--- src/rtl/sparse_weight_encoder.sv ---
// Sparse weight encoder: compresses a raster-ordered dense KxK kernel into
// packed nonzero values, row indices, column indices and a nonzero count.
// The result is held stable until the consumer acknowledges it.
module sparse_weight_encoder #(
    parameter int WORD_LENGTH = 8,
    parameter int KERNEL_SIZE = 5,
    parameter int MAX_NNZ     = 28,
    parameter int CNT_WIDTH   = 16
) (
    input  logic                           clk,
    input  logic                           rst,
    input  logic                           clear,
    input  logic                           w_in_valid,
    input  logic [WORD_LENGTH-1:0]         w_in,
    output logic                           w_in_ready,
    output logic                           enc_valid,
    input  logic                           enc_ack,
    output logic [MAX_NNZ*WORD_LENGTH-1:0] value_packed,
    output logic [MAX_NNZ*WORD_LENGTH-1:0] rows_packed,
    output logic [MAX_NNZ*WORD_LENGTH-1:0] cols_packed,
    output logic [CNT_WIDTH-1:0]           valid_num,
    output logic                           overflow
);

    typedef enum logic {
        COLLECT = 1'b0,
        DONE    = 1'b1
    } state_e;

    localparam int                     PW      = MAX_NNZ * WORD_LENGTH;
    localparam logic [WORD_LENGTH-1:0] K_LAST  = WORD_LENGTH'(KERNEL_SIZE - 1);
    localparam logic [CNT_WIDTH-1:0]   CNT_MAX = CNT_WIDTH'(MAX_NNZ);

    state_e                 state_q, state_d;
    logic [WORD_LENGTH-1:0] row_q, row_d;
    logic [WORD_LENGTH-1:0] col_q, col_d;
    logic [CNT_WIDTH-1:0]   cnt_q, cnt_d;
    logic [PW-1:0]          value_q, value_d;
    logic [PW-1:0]          rows_q, rows_d;
    logic [PW-1:0]          cols_q, cols_d;
    logic                   overflow_q, overflow_d;
    logic                   accept;
    logic                   last_pos;

    assign accept   = w_in_valid && w_in_ready;
    assign last_pos = (row_q == K_LAST) && (col_q == K_LAST);

    // State register.
    always_ff @(posedge clk or posedge rst) begin
        // NOTE: sequential state uses non-blocking assignments so every register
        // samples its _d value from before the edge, independent of block order.
        if (rst) begin
            state_q <= COLLECT;
        end else begin
            state_q <= state_d;
        end
    end

    // Next state: finish on the last raster position, return to COLLECT on ack or clear.
    always_comb begin
        // NOTE: defaulting state_d first means no path leaves it unassigned,
        // so no latch is inferred.
        state_d = state_q;
        if (clear) begin
            state_d = COLLECT;
        end else begin
            case (state_q)
                COLLECT: if (accept && last_pos) state_d = DONE;
                DONE:    if (enc_ack)            state_d = COLLECT;
                default:                         state_d = COLLECT;
            endcase
        end
    end

    // Handshake outputs decoded purely from the current state.
    always_comb begin
        w_in_ready = (state_q == COLLECT);
        enc_valid  = (state_q == DONE);
    end

    // Datapath next state: position counters, slot writes, count and overflow.
    always_comb begin
        row_d      = row_q;
        col_d      = col_q;
        cnt_d      = cnt_q;
        value_d    = value_q;
        rows_d     = rows_q;
        cols_d     = cols_q;
        overflow_d = overflow_q;
        if (clear || (enc_valid && enc_ack)) begin
            row_d      = '0;
            col_d      = '0;
            cnt_d      = '0;
            value_d    = '0;
            rows_d     = '0;
            cols_d     = '0;
            overflow_d = 1'b0;
        end else if (accept) begin
            if (col_q == K_LAST) begin
                col_d = '0;
                row_d = row_q + WORD_LENGTH'(1);
            end else begin
                col_d = col_q + WORD_LENGTH'(1);
            end
            if (w_in != '0) begin
                if (cnt_q < CNT_MAX) begin
                    for (int i = 0; i < MAX_NNZ; i++) begin
                        if (CNT_WIDTH'(i) == cnt_q) begin
                            value_d[WORD_LENGTH*i +: WORD_LENGTH] = w_in;
                            rows_d[WORD_LENGTH*i +: WORD_LENGTH]  = row_q;
                            cols_d[WORD_LENGTH*i +: WORD_LENGTH]  = col_q;
                        end
                    end
                    cnt_d = cnt_q + CNT_WIDTH'(1);
                end else begin
                    overflow_d = 1'b1;
                end
            end
        end
    end

    // Datapath registers.
    always_ff @(posedge clk or posedge rst) begin
        // NOTE: the slot storage drives the outputs directly and must read as zero
        // after reset, so unlike a RAM array it is reset along with the counters.
        if (rst) begin
            row_q      <= '0;
            col_q      <= '0;
            cnt_q      <= '0;
            value_q    <= '0;
            rows_q     <= '0;
            cols_q     <= '0;
            overflow_q <= 1'b0;
        end else begin
            row_q      <= row_d;
            col_q      <= col_d;
            cnt_q      <= cnt_d;
            value_q    <= value_d;
            rows_q     <= rows_d;
            cols_q     <= cols_d;
            overflow_q <= overflow_d;
        end
    end

    assign value_packed = value_q;
    assign rows_packed  = rows_q;
    assign cols_packed  = cols_q;
    assign valid_num    = cnt_q;
    assign overflow     = overflow_q;

endmodule

--- config.mk ---
export PLATFORM = ihp-sg13g2
export DESIGN_NAME = sparse_weight_encoder
export DESIGN_NICKNAME = d
export VERILOG_FILES = /design/src/rtl/sparse_weight_encoder.sv
export SDC_FILE = /design/constraint.sdc
export NUM_CORES = 1
export LEC_CHECK = 0
export BUFFER_PORTS_ARGS = -buffer_cell sg13g2_buf_2
export CELL_PAD_IN_SITES_DETAIL_PLACEMENT = 0
export CELL_PAD_IN_SITES_GLOBAL_PLACEMENT = 2
export CORE_UTILIZATION = 37
export DETAILED_ROUTE_END_ITERATION = 8
export GPL_ROUTABILITY_DRIVEN = 0
export PLACE_DENSITY_LB_ADDON = 0.1
export SYNTH_ARGS = -nofsm -noshare
export SYNTH_HDL_FRONTEND = slang
export SYNTH_SLANG_ARGS = --single-unit
--- constraint.sdc ---
create_clock -name clk -period 15.26 [get_ports clk]
set_input_delay 0.763 -clock clk [delete_from_list [all_inputs] [get_ports clk]]
set_output_delay 0.763 -clock clk [all_outputs]
set_load 0.005 [all_outputs]
After elaboration in Yosys (flattened, before gate mapping)
Index checks and enable logic that the tools add are counted.
{"block": "op_classes", "bitwise_logic": 1, "n_eq_ne": 30, "add_sub_neg": 3, "order_cmp": 1, "mux": 114, "n_reduce_logical": 70}
{"operator": "$mux 224", "n": 12}
{"operator": "$mux 8", "n": 90}
{"operator": "$eq 5x16->1 const A", "n": 12}
{"operator": "$eq 4x16->1 const A", "n": 8}
{"operator": "$reduce_and 4->1", "n": 28}
{"operator": "$eq 3x16->1 const A", "n": 4}
{"operator": "$mux 16", "n": 4}
{"operator": "$reduce_bool 2->1", "n": 32}
{"operator": "$eq 2x16->1 const A", "n": 2}
{"operator": "$add 16x1->16 const B", "n": 1}
{"operator": "$add 8x1->8 const B", "n": 2}
{"operator": "$eq 1x16->1 const A", "n": 1}
{"operator": "$eq 8x3->1 const B", "n": 2}
{"operator": "$logic_not 16->1", "n": 1}
{"operator": "$lt 16x5->1 const B", "n": 1}
{"operator": "$reduce_bool 8->1", "n": 1}
{"operator": "$mux 1", "n": 7}
{"operator": "$reduce_and 3->1", "n": 2}
{"operator": "$logic_and 1x1->1", "n": 4}
{"operator": "$ne 2x2->1 const B", "n": 1}
{"operator": "$pmux 1 s2", "n": 1}
{"operator": "$reduce_and 2->1", "n": 1}
{"operator": "$logic_or 1x1->1", "n": 1}
{"operator": "$not 1->1", "n": 1}
{"block": "totals", "elab_cells": 308, "in_bits": 13, "ff_bits": 706}

Logic depth before layout (Yosys ltp)
Gate-level depths: netlist (run 1).
{"block": "logic_depth", "ltp_word": 6, "mapped_depth": 12, "ltp_nobuf": 5}

Least setup slack after synthesis (run 1)
Ideal clock, no wire load.
{"block": "synth_timing", "path_kind": "input-to-reg", "from": "input port w_in[2]", "to": "register rows_q[40] (netlist: rows_packed[40])", "path_stages": 10, "setup_slack_ps": 13409, "path_buffers": 5, "required_ps": 15130, "arrival_ps": 1721, "path_cell_list": "nor4_1 -> a21oi_1 -> buf_4 -> o21ai_1 -> buf_4 -> buf_8 -> buf_8 -> buf_2 -> o21ai_1 -> o21ai_1"}
{"block": "synth_between", "elab_chain_len": 3}
{"item": "start, declared", "line_no": "14", "text": "input logic [WORD_LENGTH-1:0] w_in,"}
{"item": "$reduce_bool 8->1", "line_no": "105", "text": "if (w_in != '0) begin"}
{"item": "$reduce_bool 2->1 (no source line)"}
{"item": "$reduce_and 4->1 (no source line)"}
{"item": "end signal, assigned", "line_no": "139", "text": "rows_q <= rows_d;"}
{"item": "end, declared", "line_no": "39", "text": "logic [PW-1:0] rows_q, rows_d;"}
Every way passes these cells.
A chain may end at the register's enable or synchronous reset.

Worst setup path after layout (run 1)
{"block": "layout_timing", "from": "input port enc_ack", "to": "register value_q[204] (netlist: value_packed[204])"}
{"block": "layout_between", "elab_chain_len": 4, "elab_cells_between_ends": 8, "classes_between": "mux: 1; reduce/logical: 7"}
{"item": "start, declared", "line_no": "17", "text": "input logic enc_ack,"}
{"item": "$logic_and 1x1->1 (*)", "line_no": "90", "text": "if (clear || (enc_valid && enc_ack)) begin"}
{"item": "$logic_or 1x1->1 (*)", "line_no": "90"}
{"item": "$reduce_bool 2->1 (no source line)"}
{"item": "$reduce_and 4->1 (no source line)"}
{"item": "end signal, assigned", "line_no": "138", "text": "value_q <= value_d;"}
{"item": "end, declared", "line_no": "38", "text": "logic [PW-1:0] value_q, value_d;"}
Mark *: on every way between the ends. The rest lies on a longest branch, timed or not.

==> metrics.yaml, run 1 <==
outcome: "finished, violations left"
violations: "fanout limit"
cts.path.max_buffers: 3
tns_ns: 0
rsz0062_at_grt: "false"
dieArea_um2: 188000
antenna_left: 0
ir_drop_mv: 1.08
critical_path_class: "in2reg"
arrival_ns: 3.54
finalCoreUtilization_pct: 44.6
ctsHoldBuffers: 0
rows: 105
detail_route.drc_violations: 0
layout.nets: 4330
antenna_found_initial: 0
dr.pass1.iters: 5
io_pins: 704
p_leak_uw: 5.91
cts_tree: "built"
numPortBuffers: 703
initial_core_util_pct: 37.2
ys_warn_count: 1
min_path_type: "reg2reg"
period_share_pct: 21.8
final_common_cell: "o21ai_1"
grt_pass1_vias: 29600
place_area_um2: 65300
cts_setup_buffers: 0
gr-total-overflow: 0
post_drt_wl_per_cell_um: 45.7
setup_viol_count_final: 0
dieHeight_um: 434
wl_metal4_um: 6370
vias: 29000
drive_gt1_share_pct: 19.0
cp-end-kind: "flip-flop"
grt_pass1_wl_um: 273000
slew_headroom_pct: 64.1
postSynthCellCount: 3310
numCtsBuffers: 106
cts_htree_levels: 4
worst_slew_pin_slew_ns: 0.899
cp-start-kind: "primary input"
synthesis.nets: 3323
period_needed_ns: 3.33
required_ns: 15.48
ys_seq_elements: 706
synth_seq_area_share_pct: 58.8
drt-metal2-wl_um: 96900
cts.clk_slew.worst_paths_ns: 0.02
wl_um: 197000
core-area_um2: 158000
drv_cap: 0
area_growth_pct: 19.9
die_x_um: 434
avgSynthCellArea_um2: 17.8
dp_hpwl_um: 155000
grt_usage_pct: 13.2
synth_area_um2: 58800
powerDensity_nw_per_um2: 61.4
clock.fmax_mhz: 301
wl_metal3_um: 94000
synthDistinctLibCells: 29
antenna_cells: 0
grt_max_degree: 17
avgViaCountPerCell: 6.72
clockRootBuffer: "buf_16"
slew_violations: 0
post_cts_resized: 0
crit_fanout: 8
taps: 0
drt_iter0_drc: 2086
clock-sinks: 706
finalClockSkew_ns: 0.0102
hold_viol: 0
most-common-layout-cells: "o21ai_1 (1,323), dfrbpq_1 (706), buf_2 (703), and2_1 (659), buf_1 (620)"
drv_fanout: 1
clock_latency_ns: 0.35
design_area_um2: 70500
[power by group]
group	switching (µW)	internal (µW)
Sequential	4.21	2510
Combinational	115	26.8
Clock	578	1080
[cells by family (layout without fill, tap and decap cells)]
family	after synthesis	count (layout)	share of synthesized area, %
flops	706	706	58.8
compound gates	1333	1333	20.6
xor+xnor	18	18	0.444
buf+inv	432	1445	7.46
simple gates	821	821	12.7
[synthesized netlist by cell type]
library cell,count,area [µm²]
o21ai_1,1323,12000
buf_8,10,236
nand4_1,12,131
xor2_1,10,145
nand2b_1,10,90.7
nor2_1,26,189
buf_4,122,1770
nor4_2,2,43.5
nand3b_1,1,12.7
or3_1,2,25.4
a21oi_1,8,72.6
nor3_1,4,36.3
dfrbpq_1,706,34600
and2_1,659,5980
and4_1,1,14.5
a21o_1,1,12.7
xnor2_1,8,116
inv_1,8,43.5
nand2_1,36,261
buf_2,118,1070
and3_1,3,38.1
buf_1,174,1260
nor3_2,1,16.3
or4_1,5,72.6
nor2b_1,3,27.2
or2_1,19,172
a22oi_1,1,10.8
nand3_1,31,281
nor4_1,6,65.3
[through the flow]
stage	worst slack (ns)	hold slack [ns]	std cells	power [µW]
3_3_place_gp	11.64	0.280	4209	2680
3_5_place_dp	11.59	0.277	4209	2680
2_1_floorplan	2.45	0.271	3310	2720
6_report	11.93	0.284	4323	4330
5_1_grt	11.70	0.300	4323	4400
4_1_cts	12.02	0.286	4323	4320
[area by class of cell]
type                            count  area (µm²)
Fill cell                        9566       87400
Multi-Input combinational cell   2172       19800
Clock buffer                      114        5170
Timing Repair Buffer             1323       10900
Inverter                            8        43.5
Sequential cell                   706       34600
[sequential cells by signal, indices dropped and copies added, names as in the netlist]
name	count
value_packed	224
cols_packed	224
col_q	8
valid_num	16
enc_valid	1
rows_packed	224
overflow	1
row_q	8
[metal layers]
metal	global-route usage, %	vias up	part of all wire (%)
Metal4	0.538	25	3.2
Metal2	30.4	14400	49
Metal5	0	-	0.086
Metal1	-	13800	-
Metal3	22.5	802	48
[critical path: stages]
cell	delay [ns]
buf_2	0.07
a21oi_1	0.24
buf_1	0.20
buf_1	0.18
buf_1	0.18
buf_1	0.18
buf_1	0.19
buf_1	0.21
buf_1	0.20
buf_1	0.19
buf_1	0.16
buf_1	0.17
buf_1	0.17
buf_1	0.19
and2_1	0.13
o21ai_1	0.06
o21ai_1	0.05
[path summary, 6_finish.rpt]
path                                      startpoint                            end  slack, ns  cells after the start
max                                          enc_ack  value_packed[204]$_DFFE_PP0P_      11.93                     17
min                        valid_num[12]$_DFFE_PP0P_      valid_num[12]$_DFFE_PP0P_       0.28                      1
max reg2reg                      enc_valid$_DFF_PP0_  value_packed[204]$_DFFE_PP0P_      12.19                     16
min reg2reg                valid_num[12]$_DFFE_PP0P_      valid_num[12]$_DFFE_PP0P_       0.28                      1
max in group asynchronous                        rst   cols_packed[187]$_DFFE_PP0P_      12.71                      9
min in group asynchronous                        rst            enc_valid$_DFF_PP0_       0.74                      2
(Power assumes the default switching activity.)
==> run 2: changes to the inputs <==
- clock period: 15.26 -> 3.41 ns (I/O delays scaled with it)
==> metrics.yaml, run 2 (synthesis results as in run 1) <==
outcome: "finished, violations left"
violations: "fanout limit"
required_ns: 3.60  # -11.88 ns
rows: 105  # unchanged
cpMaxStageDelayCell: "dlygate4sd3_1"
antenna_left: 0  # unchanged
final_common_cell: "o21ai_1"
period_share_pct: 75.6
grt_usage_pct: 13.3  # +0.086 points
layout.nets: 4358  # +0.65%
antenna_cells: 0  # unchanged
dieHeight_um: 434  # unchanged
cts_tree: "built"
slowest_delay_ns: 0.36  # +0.12 ns
grt_max_degree: 17  # unchanged
io_pins: 704  # unchanged
clock_latency_ns: 0.35  # about the same
die_x_um: 434  # unchanged
taps: 0  # unchanged
grt_pass1_wl_um: 275000  # +0.62%
design_area_um2: 70800  # +0.48%
crit_fanout: 8  # unchanged
hold_viol: 0  # unchanged
antenna_found_initial: 1  # +1
drv_fanout: 1  # unchanged
slew_violations: 0  # unchanged
place_area_um2: 65600  # +0.47%
crit_family: "buffers and inverters"
powerDensity_nw_per_um2: 274  # +350%
numCtsBuffers: 106  # unchanged
drive_gt1_share_pct: 19.8  # +0.80 points
grt_pass1_vias: 29500  # -0.15%
period_needed_ns: 2.58
regToRegSetupSlack_ns: 0.87  # -11.32 ns
arrival_ns: 2.77  # -0.77 ns
critPathMostFrequentCell: "buf_1"
slew_headroom_pct: 68.0  # +3.9 points
cp-start-kind: "primary input"
cts.clk_slew.worst_paths_ns: 0.03  # about the same
clock-sinks: 706  # unchanged
dr.pass1.iters: 6  # +1
r2r-start: "enc_valid$_DFF_PP0_"
r2r_cells: 13  # -3
p_leak_uw: 5.91  # -0.13%
drt_iter0_drc: 1967  # -5.7%
core-area_um2: 158000  # unchanged
fill_cells: 9505  # -0.64%
rsz0062_at_grt: "false"
reg2reg_to: "cols_packed[146]$_DFFE_PP0P_"
tns_ns: 0  # unchanged
crit_chain: "dlygate4sd3_1 > buf_2 > a21oi_1 > buf_1 > buf_1 > buf_1 > buf_1 > buf_1 > buf_1 > buf_1 > buf_1 > buf_1 > and2_1 > o21ai_1 > o21ai_1"
cp-end-kind: "flip-flop"
worst_slew_pin_slew_ns: 0.802  # -0.0971 ns
setup_viol_count_final: 0  # unchanged
clock.fmax_mhz: 388
most-common-layout-cells: "o21ai_1 (1,323), buf_2 (734), dfrbpq_1 (706), and2_1 (659), buf_1 (607)"
vias: 29500  # +1.4%
post_drt_wl_per_cell_um: 45.8  # +0.37%
critical_path_class: "in2reg"
min_path_type: "in2reg"
avgViaCountPerCell: 6.77  # +0.77%
finalClockSkew_ns: 0.00948  # -0.000695 ns
hold_path_end: "valid_num[1]$_DFFE_PP0P_"
clockRootBuffer: "buf_16"
path_buf_inv: 11  # -2
detail_route.drc_violations: 0  # unchanged
post_cts_resized: 0  # unchanged
whs_ns: 0.163  # -0.121 ns
cts.path.max_buffers: 3  # unchanged
hold_start: "enc_ack"
area_growth_pct: 20.5
ir_drop_mv: 6.91  # +540%
holdPathStages: 3  # +2
gr-total-overflow: 0  # unchanged
cts_htree_levels: 4  # unchanged
wl_um: 199000  # +1.0%
numPortBuffers: 703  # unchanged
initial_core_util_pct: 37.2  # unchanged
dieArea_um2: 188000  # unchanged
drv_cap: 0  # unchanged
dp_hpwl_um: 155000  # +0.24%
==> run 2: worst max path at each step <==
| stage | to | slack (ns) | from | depth (start not counted) |
|---|---|---|---|---|
| floorplan | col_q[0]$_DFFE_PP0P_ | 0.02 | rst | 1 |
| global placement | cols_packed[146]$_DFFE_PP0P_ | 0.95 | enc_ack | 14 |
| detailed placement | cols_packed[146]$_DFFE_PP0P_ | 0.89 | enc_ack | 14 |
| CTS | cols_packed[146]$_DFFE_PP0P_ | 0.87 | enc_valid$_DFF_PP0_ | 13 |
| global route | cols_packed[146]$_DFFE_PP0P_ | 0.61 | enc_valid$_DFF_PP0_ | 13 |
| finish | cols_packed[146]$_DFFE_PP0P_ | 0.83 | clear | 15 |
==> run 2: per-layer routing <==
metal   wire (µm)  up-vias  GRT usage (%)  part of all wire, %
Metal3      92500      836           21.8                   46
Metal2     101000    14700           31.8                   51
Metal4       5950        9          0.348                  3.0
Metal1          -    13900              -                    -
Metal5        130        -              0                0.065
==> run 2: final cells by class <==
cell class	instances	area, µm²	area share (%)
Multi-Input combinational cell	2172	19800	28.0
Inverter	8	49.0	0.0692
Clock buffer	114	5170	7.30
Sequential cell	706	34600	48.8
Timing Repair Buffer	1351	11200	15.8
==> run 2: power by group <==
| part | total [µW] | switching [µW] | internal [µW] |
|---|---|---|---|
| Sequential | 11300 | 19.3 | 11200 |
| Combinational | 656 | 526 | 129 |
| Clock | 7450 | 2590 | 4850 |
| Total | 19400 | 3140 | 16200 |
==> run 2: metrics by stage <==
stage	util [%]	instances	total power, µW	setup slack (ns)
detailed placement	41.6	4235	12000	0.889
finish	44.9	4351	19400	0.831
global placement	41.6	4235	12000	0.952
CTS	44.9	4351	19400	0.866
global route	44.9	4351	19700	0.611
floorplan	-	3310	11800	0.0233
==> run 2: worst register-to-register path: stages (launching register included) <==
cell      delay (ns)
dfrbpq_1        0.22
a21oi_1         0.18
buf_1           0.20
buf_1           0.31
buf_1           0.23
buf_1           0.19
buf_1           0.20
buf_1           0.17
buf_1           0.14
buf_1           0.15
buf_1           0.18
and2_1          0.12
o21ai_1         0.05
o21ai_1         0.04
==> run 2: repair_timing <==
| item | CTS | global route |
|---|---|---|
| setup buffers | 0 | 0 |
| endpoints found under the hold margin | 1 | 0 |
| hold buffers | 2 | 0 |
==> run 3: changes to the inputs <==
- clock period: 3.41 -> 2.7 ns (I/O delays scaled with it)
==> metrics.yaml, run 3 (synthesis results as in run 1) <==
dieArea_um2: 188000  # unchanged
post_drt_wl_per_cell_um: 45.7  # -0.19%
rsz0062_at_grt: "false"
tns_ns: 0  # unchanged
finalNonFillerCells: 4395  # +1.0%
cts.clk_slew.worst_paths_ns: 0.03  # about the same
avgViaCountPerCell: 6.73  # -0.52%
place_area_um2: 66200  # +0.85%
drive_gt1_share_pct: 20.7  # +0.92 points
rows: 105  # unchanged
dp.cells: 4279  # +1.0%
clock-sinks: 706  # unchanged
cts_setup_buffers: 0  # unchanged
cts_htree_levels: 4  # unchanged
hold_viol: 0  # unchanged
dieHeight_um: 434  # unchanged
power_frac_seq_pct: 58.0  # -0.2 points
seq_area_um2: 34600  # unchanged
ir_drop_mv: 11.7  # +69%
critical_path_class: "in2reg"
required_ns: 2.91  # -0.69 ns
clockRootBuffer: "buf_16"
swShare_pct: 16.3  # +0.077 points
fill_cells: 9500  # -0.053%
finalCoreUtilization_pct: 45.2  # +0.35 points
cp-start-kind: "primary input"
dp_hpwl_um: 158000  # +1.7%
period_share_pct: 79.7
cts_tree: "built"
wl_um: 201000  # +0.82%
taps: 0  # unchanged
outcome: "finished, violations left"
cp-end-kind: "flip-flop"
clock_latency_ns: 0.35  # about the same
pwr-share-comb_pct: 3.5  # about the same
setup_viol_count_final: 0  # unchanged
vias: 29600  # +0.48%
most-common-layout-cells: "o21ai_1 (1,323), buf_2 (764), dfrbpq_1 (706), and2_1 (659), buf_1 (602)"
internal-power_uw: 20500  # +26%
crit_chain: "dlygate4sd3_1 > buf_2 > a21oi_1 > buf_1 > nand2_1 > buf_1 > o21ai_1"
numPortBuffers: 703  # unchanged
powerDensity_nw_per_um2: 343  # +26%
design_area_um2: 71400  # +0.78%
antenna_found_initial: 0  # -1
area_growth_pct: 21.4
arrival_ns: 2.36  # -0.41 ns
layout.nets: 4402  # +1.0%
critPathMostFrequentCell: "buf_1"
drt_iter0_drc: 2069  # +5.2%
min_path_type: "in2async"
finalClockSkew_ns: 0.00773  # -0.00175 ns
core-area_um2: 158000  # unchanged
clock.fmax_mhz: 465
cpMaxStageDelayCell: "nand2_1"
initial_core_util_pct: 37.2  # unchanged
slew_headroom_pct: 69.9  # +1.9 points
slowest_delay_ns: 0.64  # +0.28 ns
p_leak_uw: 5.88  # -0.47%
antenna_left: 0  # unchanged
detail_route.drc_violations: 0  # unchanged
grt_pass1_wl_um: 277000  # +0.78%
whs_ns: 0.148  # -0.0157 ns
io_pins: 704  # unchanged
worst_slew_pin_slew_ns: 0.754  # -0.0486 ns
grt_max_degree: 17  # unchanged
numCtsBuffers: 106  # unchanged
crit_fanout: 8  # unchanged
multi_input_area_um2: 19800  # unchanged
clkPwrFrac_pct: 38.5  # about the same
grt_pass1_vias: 29600  # +0.24%
final_common_cell: "o21ai_1"
drv_cap: 0  # unchanged
antenna_cells: 0  # unchanged
cts.path.max_buffers: 3  # unchanged
violations: "fanout limit"
dr.pass1.iters: 5  # -1
die_x_um: 434  # unchanged
gr-total-overflow: 0  # unchanged
grt_usage_pct: 13.4  # +0.13 points
period_needed_ns: 2.15
p_switching_uw: 3990  # +27%
slew_violations: 0  # unchanged
drv_fanout: 1  # unchanged
==> run 3: repair_timing <==
action,4_1_cts,5_1_grt
hold endpoints to repair,1,0
gates resized for setup,0,0
hold buffers,2,0
==> run 3: area by class of cell <==
| cell class | count | share of cell area [%] |
|---|---|---|
| clock buffers | 114 | 7.24 |
| inverters | 8 | 0.0788 |
| multi-input cells | 2172 | 27.8 |
| flip-flops and latches | 706 | 48.4 |
| repair buffers | 1395 | 16.5 |
==> run 3: worst paths after layout <==
path	startpoint	end	slack, ns	cells after the start
hold reg to reg	valid_num[7]$_DFFE_PP0P_	valid_num[7]$_DFFE_PP0P_	0.28	1
hold / removal	rst	cols_packed[191]$_DFFE_PP0P_	0.15	3
max in group asynchronous	rst	value_packed[71]$_DFFE_PP0P_	1.62	6
min in group clk	w_in_valid	col_q[0]$_DFFE_PP0P_	0.16	4
setup reg to reg	enc_valid$_DFF_PP0_	rows_packed[201]$_DFFE_PP0P_	0.55	5
setup / recovery	clear	rows_packed[201]$_DFFE_PP0P_	0.55	7
==> run 3: critical path: cells and delay by family <==
family / cells / cell delay (ns)
buffers and inverters: 4 / 1.08
AOI/OAI and AO/OA: 2 / 0.49
and+or+nand+nor: 1 / 0.64
==> run 3: routing by layer <==
layer / global-route usage (%) / wire [µm]
Metal5: 0.0324 / 204
Metal3: 22.1 / 93400
Metal4: 0.474 / 6910
Metal2: 31.8 / 100000
==> run 3: power by group through the flow <==
stage / logic, µW / registers (µW) / clock network (µW)
3_3_place_gp: 836 / 14300 / 0
3_5_place_dp: 850 / 14300 / 0
2_1_floorplan: 499 / 14400 / 0
5_1_grt: 932 / 14200 / 9790
4_1_cts: 854 / 14200 / 9420
6_report: 859 / 14200 / 9430
==> run 3: per-stage QoR <==
stage,setup slack (ns),total power (µW)
after detailed placement,0.502,15200
final,0.548,24500
after global placement,0.543,15200
after CTS,0.488,24500
after global routing,0.334,25000
after floorplan,0.825,14900
